--- config.mk ---
export PLATFORM = ihp-sg13g2
export DESIGN_NAME = fc_seq_ctrl
export DESIGN_NICKNAME = d
export VERILOG_FILES = /design/src/rtl/fc_ctrl_pkg.sv /design/src/rtl/mac_unit.sv /design/src/rtl/fc_seq_ctrl.sv
export SDC_FILE = /design/constraint.sdc
export NUM_CORES = 1
export LEC_CHECK = 0
export BUFFER_PORTS_ARGS = -buffer_cell sg13g2_buf_1
export CORE_MARGIN = 17
export CORE_UTILIZATION = 69
export CTS_CLUSTER_DIAMETER = 80
export DETAILED_ROUTE_END_ITERATION = 6
export PLACE_DENSITY = 0.89
export RECOVER_POWER = 100
export SYNTH_ARGS = -nofsm -noshare
export SYNTH_HDL_FRONTEND = slang
export SYNTH_HIERARCHICAL = 1
export SYNTH_SLANG_ARGS = --single-unit
export TNS_END_PERCENT = 100
--- constraint.sdc ---
create_clock -name clk -period 8.6 [get_ports clk]
set_input_delay 1.29 -clock clk [delete_from_list [all_inputs] [get_ports clk]]
set_output_delay 1.29 -clock clk [all_outputs]
set_load 0.02 [all_outputs]
--- src/rtl/fc_ctrl_pkg.sv ---
// Shared definitions for the serial fully-connected layer sequencer:
// state encoding and an address-width helper.
package fc_ctrl_pkg;

    localparam logic [2:0] ST_IDLE  = 3'd0;
    localparam logic [2:0] ST_LOAD  = 3'd1;
    localparam logic [2:0] ST_MAC   = 3'd2;
    localparam logic [2:0] ST_WRITE = 3'd3;
    localparam logic [2:0] ST_DONE  = 3'd4;

    typedef enum logic [2:0] {
        S_IDLE  = ST_IDLE,
        S_LOAD  = ST_LOAD,
        S_MAC   = ST_MAC,
        S_WRITE = ST_WRITE,
        S_DONE  = ST_DONE
    } state_e;

    // Ceiling log2, never less than one bit so a single-entry memory still has an address port.
    function automatic int clog2(input int value);
        int bits;
        bits = 1;
        while ((1 << bits) < value) begin
            bits = bits + 1;
        end
        return bits;
    endfunction

endpackage

--- src/rtl/mac_unit.sv ---
// Signed multiply-accumulate register: either loads bias + product or adds
// the product onto the running sum. Accumulation wraps in two's complement.
module mac_unit #(
    parameter int DATA_WIDTH = 8,
    parameter int ACC_WIDTH  = 32
) (
    input  logic                  clk,
    input  logic                  rst,
    input  logic                  load_bias,
    input  logic                  acc_en,
    input  logic [DATA_WIDTH-1:0] bias,
    input  logic [DATA_WIDTH-1:0] op_a,
    input  logic [DATA_WIDTH-1:0] op_b,
    output logic [ACC_WIDTH-1:0]  acc
);

    logic signed [2*DATA_WIDTH-1:0] prod;
    logic signed [ACC_WIDTH-1:0]    prod_ext;
    logic signed [ACC_WIDTH-1:0]    bias_ext;
    logic        [ACC_WIDTH-1:0]    acc_d;
    logic        [ACC_WIDTH-1:0]    acc_q;

    // Signed casts sign-extend (or truncate, for a narrow accumulator) to the accumulator width.
    assign prod     = $signed(op_a) * $signed(op_b);
    assign prod_ext = ACC_WIDTH'(prod);
    assign bias_ext = ACC_WIDTH'($signed(bias));

    always_comb begin
        acc_d = acc_q;
        if (acc_en) begin
            acc_d = load_bias ? (bias_ext + prod_ext) : (acc_q + prod_ext);
        end
    end

    always_ff @(posedge clk) begin
        if (rst) begin
            acc_q <= '0;
        end else begin
            acc_q <= acc_d;
        end
    end

    assign acc = acc_q;

endmodule

--- src/rtl/fc_seq_ctrl.sv ---
// Fully-connected layer sequencer: walks bias/input/weight SRAMs through one
// shared MAC and writes one result per output neuron, then pulses finish.
module fc_seq_ctrl
    import fc_ctrl_pkg::*;
#(
    parameter int DATA_WIDTH  = 8,
    parameter int ACC_WIDTH   = 32,
    parameter int NUM_INPUTS  = 48,
    parameter int NUM_OUTPUTS = 10,
    parameter bit RELU_EN     = 1'b0,
    localparam int IW = clog2(NUM_INPUTS),
    localparam int WW = clog2(NUM_INPUTS * NUM_OUTPUTS),
    localparam int BW = clog2(NUM_OUTPUTS)
) (
    input  logic                  clk,
    input  logic                  rst,
    input  logic                  start,
    output logic                  busy,
    output logic                  finish,
    output logic [IW-1:0]         in_addr,
    input  logic [DATA_WIDTH-1:0] in_rdata,
    output logic [WW-1:0]         w_addr,
    input  logic [DATA_WIDTH-1:0] w_rdata,
    output logic [BW-1:0]         b_addr,
    input  logic [DATA_WIDTH-1:0] b_rdata,
    output logic                  out_we,
    output logic [BW-1:0]         out_addr,
    output logic [ACC_WIDTH-1:0]  out_data
);

    state_e          state_q, state_d;
    logic [BW-1:0]   o_q, o_d;
    logic [IW-1:0]   i_q, i_d;
    logic [WW-1:0]   wbase_q, wbase_d;
    logic [IW-1:0]   i_next;
    logic            i_last;
    logic            load_bias;
    logic            acc_en;
    logic [ACC_WIDTH-1:0] acc;

    mac_unit #(
        .DATA_WIDTH(DATA_WIDTH),
        .ACC_WIDTH (ACC_WIDTH)
    ) u_mac (
        .clk      (clk),
        .rst      (rst),
        .load_bias(load_bias),
        .acc_en   (acc_en),
        .bias     (b_rdata),
        .op_a     (in_rdata),
        .op_b     (w_rdata),
        .acc      (acc)
    );

    // Prefetch index t+1 while accumulating index t; hold on the final input.
    assign i_last = (i_q == IW'(NUM_INPUTS - 1));
    assign i_next = i_last ? i_q : (i_q + 1'b1);

    always_comb begin
        state_d   = state_q;
        o_d       = o_q;
        i_d       = i_q;
        wbase_d   = wbase_q;
        busy      = (state_q != S_IDLE);
        finish    = 1'b0;
        in_addr   = '0;
        w_addr    = '0;
        b_addr    = '0;
        out_we    = 1'b0;
        out_addr  = '0;
        out_data  = '0;
        load_bias = 1'b0;
        acc_en    = 1'b0;
        case (state_q)
            S_IDLE: begin
                if (start) begin
                    state_d = S_LOAD;
                    o_d     = '0;
                    i_d     = '0;
                    wbase_d = '0;
                end
            end
            S_LOAD: begin
                b_addr  = o_q;
                w_addr  = wbase_q;
                i_d     = '0;
                state_d = S_MAC;
            end
            S_MAC: begin
                b_addr    = o_q;
                in_addr   = i_next;
                w_addr    = wbase_q + WW'(i_next);
                acc_en    = 1'b1;
                load_bias = (i_q == '0);
                if (i_last) begin
                    state_d = S_WRITE;
                end else begin
                    i_d = i_q + 1'b1;
                end
            end
            S_WRITE: begin
                b_addr   = o_q;
                in_addr  = IW'(NUM_INPUTS - 1);
                w_addr   = wbase_q + WW'(NUM_INPUTS - 1);
                out_we   = 1'b1;
                out_addr = o_q;
                out_data = (RELU_EN && acc[ACC_WIDTH-1]) ? '0 : acc;
                if (o_q == BW'(NUM_OUTPUTS - 1)) begin
                    state_d = S_DONE;
                end else begin
                    o_d     = o_q + 1'b1;
                    wbase_d = wbase_q + WW'(NUM_INPUTS);
                    state_d = S_LOAD;
                end
            end
            S_DONE: begin
                finish  = 1'b1;
                state_d = S_IDLE;
            end
            default: state_d = S_IDLE;
        endcase
    end

    always_ff @(posedge clk) begin
        if (rst) begin
            state_q <= S_IDLE;
            o_q     <= '0;
            i_q     <= '0;
            wbase_q <= '0;
        end else begin
            state_q <= state_d;
            o_q     <= o_d;
            i_q     <= i_d;
            wbase_q <= wbase_d;
        end
    end

endmodule

After elaboration in Yosys (flattened, before gate mapping)
Cells that the tools add are included.

word-level totals
  register bits after elaboration = 54
  bits of input ports = 27
  output and inout bits = 58
  logic and storage cells = 54

operators by class
  $add $sub $neg = 7
  multiply operators = 1
  equal/unequal tests = 9
  multiplexer cells = 23
  reductions and logical operators = 9

operators by type and width
  cell                                                              count
  32-bit 2-to-1 mux                                                 2
  32-bit adder                                                      1
  9-bit one-hot mux with 3 select lines                             1
  9-bit by 6-bit adder with 9-bit output (second input constant)    2
  9-bit 2-to-1 mux                                                  2
  6-bit one-hot mux with 3 select lines                             1
  9-bit one-hot mux with 2 select lines                             1
  8-bit by 16-bit adder with 17-bit output                          1
  8-bit by 8-bit multiplier with 16-bit output                      1
  4-bit 2-to-1 mux                                                  4
  6-bit 2-to-1 mux                                                  2
  3-bit one-hot mux with 4 select lines                             1
  6-bit one-hot mux with 2 select lines                             1
  9-bit by 6-bit adder with 9-bit output                            1
  3-bit 2-to-1 mux                                                  3
  4-bit one-hot mux with 2 select lines                             1
  6-bit by 1-bit adder with 6-bit output (second input constant)    1
  3-bit by 2-bit == test with 1-bit output (second input constant)  2
  6-bit == test (second input constant)                             1
  6-bit logical NOT                                                 1
  2-bit != test (second input constant)                             3
  3-bit nonzero test                                                2
  4-bit by 1-bit adder with 4-bit output (second input constant)    1
  4-bit == test (second input constant)                             1
  other kinds (8)                                                   12

Logic depth before layout (Yosys ltp)
Gate-level depths: netlist (run 1).

  depth after elaboration = 4
  depth in mapped cells = 30
  mapped depth without buffers = 22

By module
The synthesis (run 1) kept the hierarchy.

modules (own cells, without submodules)
  module       times used  cells each  area an instance (sq um)  sequential area each (sq um)
  mac_unit     1           1139        12668.3                   1567.6
  fc_seq_ctrl  1           228         2857.5                    881.8

Worst setup path before layout (run 1)
OpenSTA, ideal clock, no wires.

  path kind = input -> register
  start = in in_rdata[0]
  end = reg u_mac.acc_q[18] (netlist: u_mac/acc[18])
  setup time = 0.129 ns
  data arrival time = 4.503 ns
  required time = 8.471 ns
  path slack = 3.967 ns
  stages on the path = 24
  buffers on the path = 3
  cells stage by stage = buf_4 > buf_4 > nand2b_2 > o21ai_1 > nand2_1 > xnor2_1 > mux2_1 > nand4_1 > a221oi_1 > o21ai_1 > xor2_1 > o21ai_1 > o21ai_1 > a221oi_1 > xnor2_1 > o21ai_1 > a21o_1 > a21oi_1 > nand3b_1 > buf_2 > nand4_1 > o21ai_1 > mux2_1 > nor3_1

on the way
  cells in the longest elaborated chain, start to end = 3
  elaborated cells on any way between the ends = 4
  those cells by class = 2 x add/sub; 1 x mul; 1 x mux

ends and longest elaborated chain
  element                                                                          line               source
  from (decl)                                                                      fc_seq_ctrl.sv:21  input logic [DATA_WIDTH-1:0] in_rdata,
  8-bit by 8-bit multiplier with 16-bit output *                                   mac_unit.sv:24     assign prod = $signed(op_a) * $signed(op_b);
  32-bit adder / 8-bit by 16-bit adder with 17-bit output (equally long branches)  mac_unit.sv:31     acc_d = load_bias ? (bias_ext + prod_ext) : (acc_q + prod_ext);
  32-bit 2-to-1 mux *                                                              mac_unit.sv:31
  to (signal assigned)                                                             mac_unit.sv:37     acc_q <= '0;
  to (signal assigned)                                                             mac_unit.sv:39     acc_q <= acc_d;
  to (decl)                                                                        mac_unit.sv:21     logic [ACC_WIDTH-1:0] acc_q;

Every way passes the cells marked *; elsewhere a longest branch is shown, timed or not.
A chain may end at the register's enable or synchronous reset.

Final worst setup path (run 1)
  start = in in_rdata[5]
  end = reg u_mac.acc_q[25] (netlist: u_mac/acc[25])

Same word-level chain as after synthesis.

==> results.md, run 1 <==
- Status: finished clean
- Seq cells post-synth: 50
- Max-fanout violation count: 0
- Required time worst endpoint: 8.65 ns
- FF-to-FF Start: u_mac/acc[0]
- Reg2Reg Depth: 23
- Post-CTS Resized: 0
- Clock transition at the registers of the reported paths: 0.03 ns
- Final Hold Viols: 0
- Top FF cell, synth: dfrbpq_1
- Antenna Nets Post-Route: 0
- Slew @ Worst Pin: 0.451 ns
- Leak pwr: 0.415 uW
- Remaining Overflow, GRT: 0
- Relative slew slack: 82.0%
- First-pass GRT wire length: 50100 um
- GR Metal4 Demand/Resource: 0.0795%
- Half-perimeter wire length after placement: 24700 um
- Top Usage Layer GRT: Metal2
- Clk pwr share: 8.7%
- # Taps: 0
- Fin util: 73.9%
- Yosys warning total: 4
- Sw frac: 45.4%
- Row count: 39
- Syn Std Cell Area: 15500 um^2
- Seq/Total Area, Yosys: 15.8%
- Clock tree skew after final layout: 0.00300 ns
- Critical Path Source: in_rdata[5]
- Share of cells above drive strength 1: 1.46%
- CP startpoint kind: input port
- Fin nets: 1530
- Capture point of the worst reg-to-reg path: u_mac/acc[21]
- FMAX: 167 MHz
- Gate power share: 65.3%
- GPL Wtd Cong: 0.527
- Via density: 6.31
- CP Class: input port to flip-flop
- Internal power: 879 uW
- Total CTS buffers: 9
- Top-Level Pins: 85
- P_sw: 733 uW
- Grt Metal3 use: 17.9%
- Clk Latency, worst-skew pair: 0.18 ns
- Layout area overhead: 4.71%
- Worst hold path class: flip-flop to flip-flop
- Max Cap Viol: 0
- Fill cells: 1171
- Data arrival, critical path: 6.03 ns
- Metal2 Use GR: 30.6%
- Synth unique cells: 37
- Worst Path Max Fanout: 8
- VDD IR max: 3.72 mV
- Antenna cells: 0
- Overall global routing resource usage: 11.8%
- DR WL/cell: 19.9 um
- Starting Density: 70.6%
- CTS tree: done
- Worst Setup EP: u_mac/acc[25]
- Reg2reg setup slack: 4.92 ns
- Clock sink total: 50
- Vias post-DR: 9505
- Post-Route WL: 30000 um
- Clock Path Buffers: 2
- Largest net degree at the start of global routing: 9
- Die area: 33900 um^2
- Seq pwr share: 26.0%
- Fin crit share: 69.5%
- RSZ-0062 raised after global routing: no
- Syn avg cell area: 11.4 um^2
- Synth Instances: 1367
- Total negative slack: 0 ns
- Post-CTS Setup Repair Bufs: 0
- Hold_buf cts: 0
- DRC Markers: 0
- Final setup viols: 0
- Initial antenna violation count: 0
- Initial DRC count: 719
- Die Wd: 184 um
- PortBufs: 84
- H-tree depth: 3
- DP Worst Slack: 2.84 ns
- PD cells: 99.2 nW/um^2
- Vias in the first global route: 8673
- Slew Limit Fails: 0
- Fin worst setup slack: 2.62 ns
- Worst Setup End Kind: flip-flop
- Die H: 184 um
- Root Buffer: buf_8
- Minimum clock period after layout: 5.98 ns
- CORE AREA: 22000 um^2
- DR pass1 iterations: 6
- Hold Crit Depth: 2
[worst min path at each step]
stage	slack, ns	start	end
final	0.31	i_q[4]	i_q[4]
after global routing	0.32	i_q[4]	i_q[4]
after CTS	0.31	i_q[4]	i_q[4]
after detailed placement	0.30	i_q[4]	i_q[4]
after global placement	0.30	i_q[4]	i_q[4]
after floorplan	0.29	wbase_q[8]	wbase_q[8]
[final cells by class]
class                           instances  area [um^2]  share of cell area (%)
Timing Repair Buffer                  180         1310                    8.03
Inverter                               63          343                    2.11
Clock buffer                            9          212                    1.31
Sequential cell                        50         2450                    15.1
Multi-Input combinational cell       1149        11600                    71.1
Clock inverter                          6         32.7                   0.201
Tie cell                               50          363                    2.23
[sequential cells by signal, summed over array words and instances (netlist names)]
signal and cells:
i_q 6, state_q 3, u_mac/acc 32, wbase_q 5, o_q 4
[logic make-up (layout without fill, tap and decap cells)]
family	Yosys count	after routing	synth area share [%]
AO/OA/AOI/OAI	373	373	24.4
XOR/XNOR	148	148	13.8
buffers and inverters	166	258	9.49
flip-flops	50	50	15.8
multiplexers	25	25	2.92
other	2	50	0.0935
AND/OR/NAND/NOR	603	603	33.5
[metal layers]
| metal | share of wire [%] | wire [um] |
|---|---|---|
| Metal2 | 52 | 15500 |
| Metal3 | 43 | 13000 |
| Metal4 | 4.9 | 1460 |
| Metal5 | 0.33 | 100 |
[layout by cell type, fill, tap and decap left out, types with 27 or more instances in the layout]
cell type and n:
tiehi 50, a22oi_1 49, nand2_1 146, o21ai_1 157
xnor2_1 108, a21o_1 27, nor2b_1 34, nor2_1 141
inv_1 69, a221oi_1 31, nand3_1 42, xor2_1 40
buf_1 180, and2_1 77, dfrbpq_1 50, a21oi_1 106
nor3_1 40
[worst max-delay path, cell delays in order]
cell,delay (ns)
buf_1,0.13
buf_1,0.20
buf_1,0.20
nand2_1,0.16
nand2b_1,0.12
a221oi_1,0.15
xnor2_1,0.20
a21oi_1,0.16
o21ai_1,0.20
a21o_1,0.18
nand4_1,0.20
a221oi_1,0.18
o21ai_1,0.20
a21oi_1,0.35
xnor2_1,0.21
xnor2_1,0.28
and2_1,0.16
nand3_1,0.12
nor3_1,0.18
a21o_1,0.15
a21oi_1,0.14
buf_1,0.17
a21oi_1,0.29
nand3b_1,0.18
mux2_1,0.14
a22oi_1,0.07
[Yosys cell counts, drive strengths merged (5+ instances only)]
master | count | area, um^2
nor2 | 143 | 1050
xor2 | 40 | 581
a221oi | 31 | 450
a22oi | 49 | 532
a21o | 27 | 343
nor4 | 11 | 131
nand2b | 28 | 265
or3 | 8 | 102
nor3 | 41 | 386
a21oi | 109 | 1030
nand4 | 21 | 229
and4 | 10 | 145
xnor2 | 108 | 1570
and3 | 5 | 63.5
nand3 | 42 | 381
o21ai | 157 | 1420
or2 | 22 | 200
inv | 63 | 345
nand2 | 150 | 1110
dfrbpq | 50 | 2450
and2 | 77 | 699
mux2 | 25 | 454
nand3b | 8 | 102
buf | 103 | 1130
nor2b | 34 | 308
[metrics by stage]
stage | cell area, um^2 | hold WS, ns | instances | total power, uW
after floorplan | 15900 | 0.289 | 1415 | 1300
after global placement | 16100 | 0.297 | 1492 | 1430
after detailed placement | 16100 | 0.299 | 1492 | 1460
after CTS | 16300 | 0.307 | 1507 | 1610
after global routing | 16300 | 0.320 | 1507 | 1740
final | 16300 | 0.306 | 1507 | 1610
[power by group through the flow]
stage	combinational [uW]	clock (uW)	sequential, uW
floorplan	890	0	407
global placement	1000	0	422
detailed placement	1040	0	423
CTS	1050	143	420
global route	1160	152	426
finish	1050	140	420
Note: power is estimated with default switching activity, not from simulation.
==> run 2: changes to the inputs <==
- CORE_UTILIZATION: 69 -> 58
- PLACE_DENSITY: 0.89 -> 0.79
- clock period: 8.6 -> 5.3 ns (I/O delays scaled with it)
==> results.md, run 2 (synthesis results as in run 1) <==
- Status: finished clean
- Antenna Nets Post-Route: 0
- Max Cap Viol: 0
- Fin worst setup slack: 0.405 ns
- Reg2Reg Depth: 23
- Clk Latency, worst-skew pair: 0.18 ns
- Grt Metal3 use: 16.4%
- VDD IR max: 6.83 mV
- Die Wd: 198 um
- Half-perimeter wire length after placement: 24900 um
- Commonest non-fill, non-tap cells in the layout: buf_1 (183), o21ai_1 (157), nand2_1 (145)
- H-tree depth: 3
- Max-fanout violation count: 0
- Total CTS buffers: 9
- Overall global routing resource usage: 10.3%
- # Taps: 0
- Die area: 39100 um^2
- Largest net degree at the start of global routing: 9
- Final Hold Viols: 0
- Max reg flops: 32
- PD cells: 160 nW/um^2
- FMAX: 204 MHz
- Hold Crit Depth: 2
- Slew @ Worst Pin: 0.453 ns
- First-pass GRT wire length: 50400 um
- Minimum clock period after layout: 4.89 ns
- PortBufs: 84
- Relative slew slack: 81.9%
- Via density: 6.10
- Die H: 198 um
- Metal2 Use GR: 25.6%
- CORE AREA: 25900 um^2
- Antenna cells: 0
- Worst hold path class: flip-flop to flip-flop
- DR pass1 iterations: 5
- Hold_buf cts: 0
- Starting Density: 59.9%
- Row count: 42
- Remaining Overflow, GRT: 0
- CP Class: input port to flip-flop
- GPL Wtd Cong: 0.539
- Post-Route WL: 30200 um
- Initial DRC count: 590
- Clock Path Buffers: 2
- GR Metal4 Demand/Resource: 0.0339%
- Total negative slack: 0 ns
- DRC Markers: 0
- Top Usage Layer GRT: Metal2
- DR WL/cell: 20.0 um
- Final Cell Area: 16300 um^2
- Commonest non-fill, non-tap cell in the layout: buf_1
- CP startpoint kind: input port
- Clock sink total: 50
- Share of cells above drive strength 1: 1.92%
- Clock transition at the registers of the reported paths: 0.03 ns
- Placed cell count: 1497
- DP Worst Slack: 0.288 ns
- Layout area overhead: 5.14%
- Placed cell areas: 16100 um^2
- Final Non-Filler Cells: 1512
- Fin crit share: 92.4%
- Vias post-DR: 9219
- Required time worst endpoint: 5.34 ns
- Initial antenna violation count: 0
- Data arrival, critical path: 4.94 ns
- Top-Level Pins: 85
- FF-to-FF Start: u_mac/acc[0]
- CTS tree: done
- Slew Limit Fails: 0
- Final setup viols: 0
- Fin nets: 1535
- Reg2reg setup slack: 1.72 ns
- Leak pwr: 0.637 uW
- Worst hold slack: 0.328 ns
- Capture point of the worst reg-to-reg path: u_mac/acc[20]
- Root Buffer: buf_8
- Worst Setup End Kind: flip-flop
- Hold_sp: wbase_q[8]
- RSZ-0062 raised after global routing: no
- Hold EP: wbase_q[8]
- Clock tree skew after final layout: 0.00338 ns
- Worst Path Max Fanout: 8
- Vias in the first global route: 8790
[run 2: worst max path at each step]
stage	from	to	cells after the start
3_5_place_dp	in_rdata[1]	u_mac/acc[20]	26
2_1_floorplan	in_rdata[0]	u_mac/acc[18]	24
6_report	in_rdata[1]	u_mac/acc[20]	26
3_3_place_gp	in_rdata[1]	u_mac/acc[20]	25
4_1_cts	in_rdata[1]	u_mac/acc[20]	26
5_1_grt	in_rdata[1]	u_mac/acc[22]	24
[run 2: metrics by stage]
stage          total power (uW)  util (%)
2_1_floorplan              2100         -
3_3_place_gp               2330      62.1
3_5_place_dp               2370      62.1
4_1_cts                    2600      63.1
5_1_grt                    2830      63.0
6_report                   2610      63.0
[run 2: final cells by class]
cell class | instances | area, um^2
tie cells | 50 | 363
clock inverters | 6 | 32.7
flip-flops and latches | 50 | 2450
repair buffers | 185 | 1350
fillers | 1579 | 9580
multi-input cells | 1149 | 11600
clock buffers | 9 | 212
inverters | 63 | 343
[run 2: routing by layer]
metal   vias up  wire length, um
Metal2     4028            15900
Metal4        2              995
Metal3      235            13300
Metal5        -                4
Metal1     4954                -
[run 2: worst max-delay path, cell delays in order]
cell and delay (ns):
buf_1 0.12, buf_1 0.20, buf_1 0.19, nand2_1 0.15, or3_1 0.18, a221oi_1 0.39
a21oi_1 0.11, o21ai_1 0.16, o21ai_1 0.15, o21ai_1 0.15, a22oi_1 0.12, o21ai_1 0.12
a21oi_1 0.11, o21ai_1 0.17, o21ai_1 0.15, a221oi_1 0.28, nor3_2 0.12, o21ai_1 0.19
a21oi_2 0.14, o21ai_1 0.13, nand3_1 0.24, buf_1 0.15, nand3_1 0.11, o21ai_1 0.08
nand2b_1 0.09, a221oi_1 0.12
[run 2: where the power goes]
group	internal [uW]	switching [uW]
registers	618	68.0
logic	683	1020
clock network	128	96.8
[run 2: what timing repair did]
action / CTS / global route
setup endpoints to repair: 0 / 1
setup buffers: 0 / 0
gates resized for setup: 0 / 1
==> run 3: changes to the inputs <==
- RECOVER_POWER: 100 -> 50
==> results.md, run 3 (synthesis results as in run 1) <==
- VDD IR max: 6.97 mV
- Max reg flops: 32
- Metal2 Wirelength: 15900 um
- Top-Level Pins: 85
- Metal3 routed WL: 13300 um
- Row count: 42
- Clock tree skew after final layout: 0.00338 ns
- PD cells: 160 nW/um^2
- Power, Total: 2620 uW
- Slew @ Worst Pin: 0.456 ns
- Starting Density: 59.9%
- Highest-delay cell along the critical path: a221oi_1
- Via density: 6.10
- Post-Route WL: 30200 um
- Root Buffer: buf_8
- Clk Latency, worst-skew pair: 0.18 ns
- Slew Limit Fails: 0
- Required time worst endpoint: 5.34 ns
- Die H: 198 um
- Data arrival, critical path: 4.94 ns
- Clock Path Buffers: 2
- Commonest non-fill, non-tap cells in the layout: buf_1 (183), o21ai_1 (157), nand2_1 (145)
- Hold_buf cts: 0
- Vias in the first global route: 8790
- Status: finished clean
- Fin nets: 1535
- Die Wd: 198 um
- Die area: 39100 um^2
- CTS tree: done
- Relative slew slack: 81.8%
- Fin crit share: 92.4%
- Crit path top cell by count: o21ai_1
- Top routing layer in use: Metal4
- Placed cell count: 1497
- DP Worst Slack: 0.288 ns
- Fill cells: 1576
- Antenna cells: 0
- Clock transition at the registers of the reported paths: 0.03 ns
- Initial antenna violation count: 0
- # Taps: 0
- Overall global routing resource usage: 10.3%
- Commonest non-fill, non-tap cell in the layout: buf_1
- Antenna Nets Post-Route: 0
- H-tree depth: 3
- Largest net degree at the start of global routing: 9
- Clock sink total: 50
- Final setup viols: 0
- Remaining Overflow, GRT: 0
- Max-fanout violation count: 0
- DRC Markers: 0
- Final Hold Viols: 0
- Fin util: 63.0%
- Critical Path Max Stage Delay: 0.39 ns
- Half-perimeter wire length after placement: 24900 um
- CORE AREA: 25900 um^2
- Max Cap Viol: 0
- Initial DRC count: 595
- Total CTS buffers: 9
- Metal4 routed WL: 976 um
- Fin worst setup slack: 0.405 ns
- Share of cells above drive strength 1: 2.05%
- PortBufs: 84
- Final Non-Filler Cells: 1512
- DR pass1 iterations: 5
- Worst Setup End Kind: flip-flop
- GPL Wtd Cong: 0.539
- Minimum clock period after layout: 4.89 ns
- FMAX: 204 MHz
- Worst Path Max Fanout: 8
- RSZ-0062 raised after global routing: no
- Worst hold path class: flip-flop to flip-flop
- Total negative slack: 0 ns
- Leak pwr: 0.637 uW
- Vias post-DR: 9216
- CP Class: input port to flip-flop
- DR WL/cell: 20.0 um
- CP startpoint kind: input port
- Layout area overhead: 5.19%
- First-pass GRT wire length: 50400 um
## run 3: cell types whose count changed in the layout (fill, tap and decap cells not counted)
cell | before | now
a21oi_1 | 103 | 102
inv_2 | 0 | 1
a21oi_2 | 6 | 7
inv_1 | 69 | 68
## run 3: area by class of cell
type / count / area (um^2) / share of cell area [%]
sequential: 50 / 2450 / 15.0
clock buffer: 9 / 212 / 1.30
multi-input combinational: 1149 / 11600 / 70.9
tie: 50 / 363 / 2.22
clock inverter: 6 / 32.7 / 0.200
timing repair buffer: 185 / 1350 / 8.24
inverter: 63 / 345 / 2.11
## run 3: power breakdown
group / internal (uW) / switching [uW]
clock network: 128 / 96.8
registers: 618 / 68.0
logic: 683 / 1020
total: 1430 / 1190
## run 3: layer usage
layer,track usage [%],vias to the layer above
Metal2,25.6,4036
Metal5,0,-
Metal3,16.4,226
Metal4,0.0339,0
Metal1,-,4954
## run 3: stage by stage
| stage | area [um^2] | hold slack [ns] |
|---|---|---|
| 6_report | 16300 | 0.328 |
| 5_1_grt | 16300 | 0.350 |
| 4_1_cts | 16300 | 0.333 |
| 3_5_place_dp | 16100 | 0.322 |
| 3_3_place_gp | 16100 | 0.311 |
| 2_1_floorplan | 15900 | 0.289 |
## run 3: final timing paths
check	startpoint	to	slack, ns	cells past startpoint
worst max-delay path	in_rdata[1]	u_mac/acc[20]	0.41	26
worst min-delay path	wbase_q[8]	wbase_q[8]	0.33	2
worst max register to register	u_mac/acc[0]	u_mac/acc[20]	1.72	23
worst min register to register	wbase_q[8]	wbase_q[8]	0.33	2
## run 3: timing repair
item | CTS | global route
endpoints found under the hold margin | 0 | 0
setup buffers | 0 | 0
setup endpoints to repair | 0 | 1
gates resized for setup | 0 | 1
## run 3: worst max-delay path, delay by kind of cell
kind	cells	cell delay, ns
AOI/OAI and AO/OA	16	2.57
and+or+nand+nor	6	0.89
buffers and inverters	4	0.66
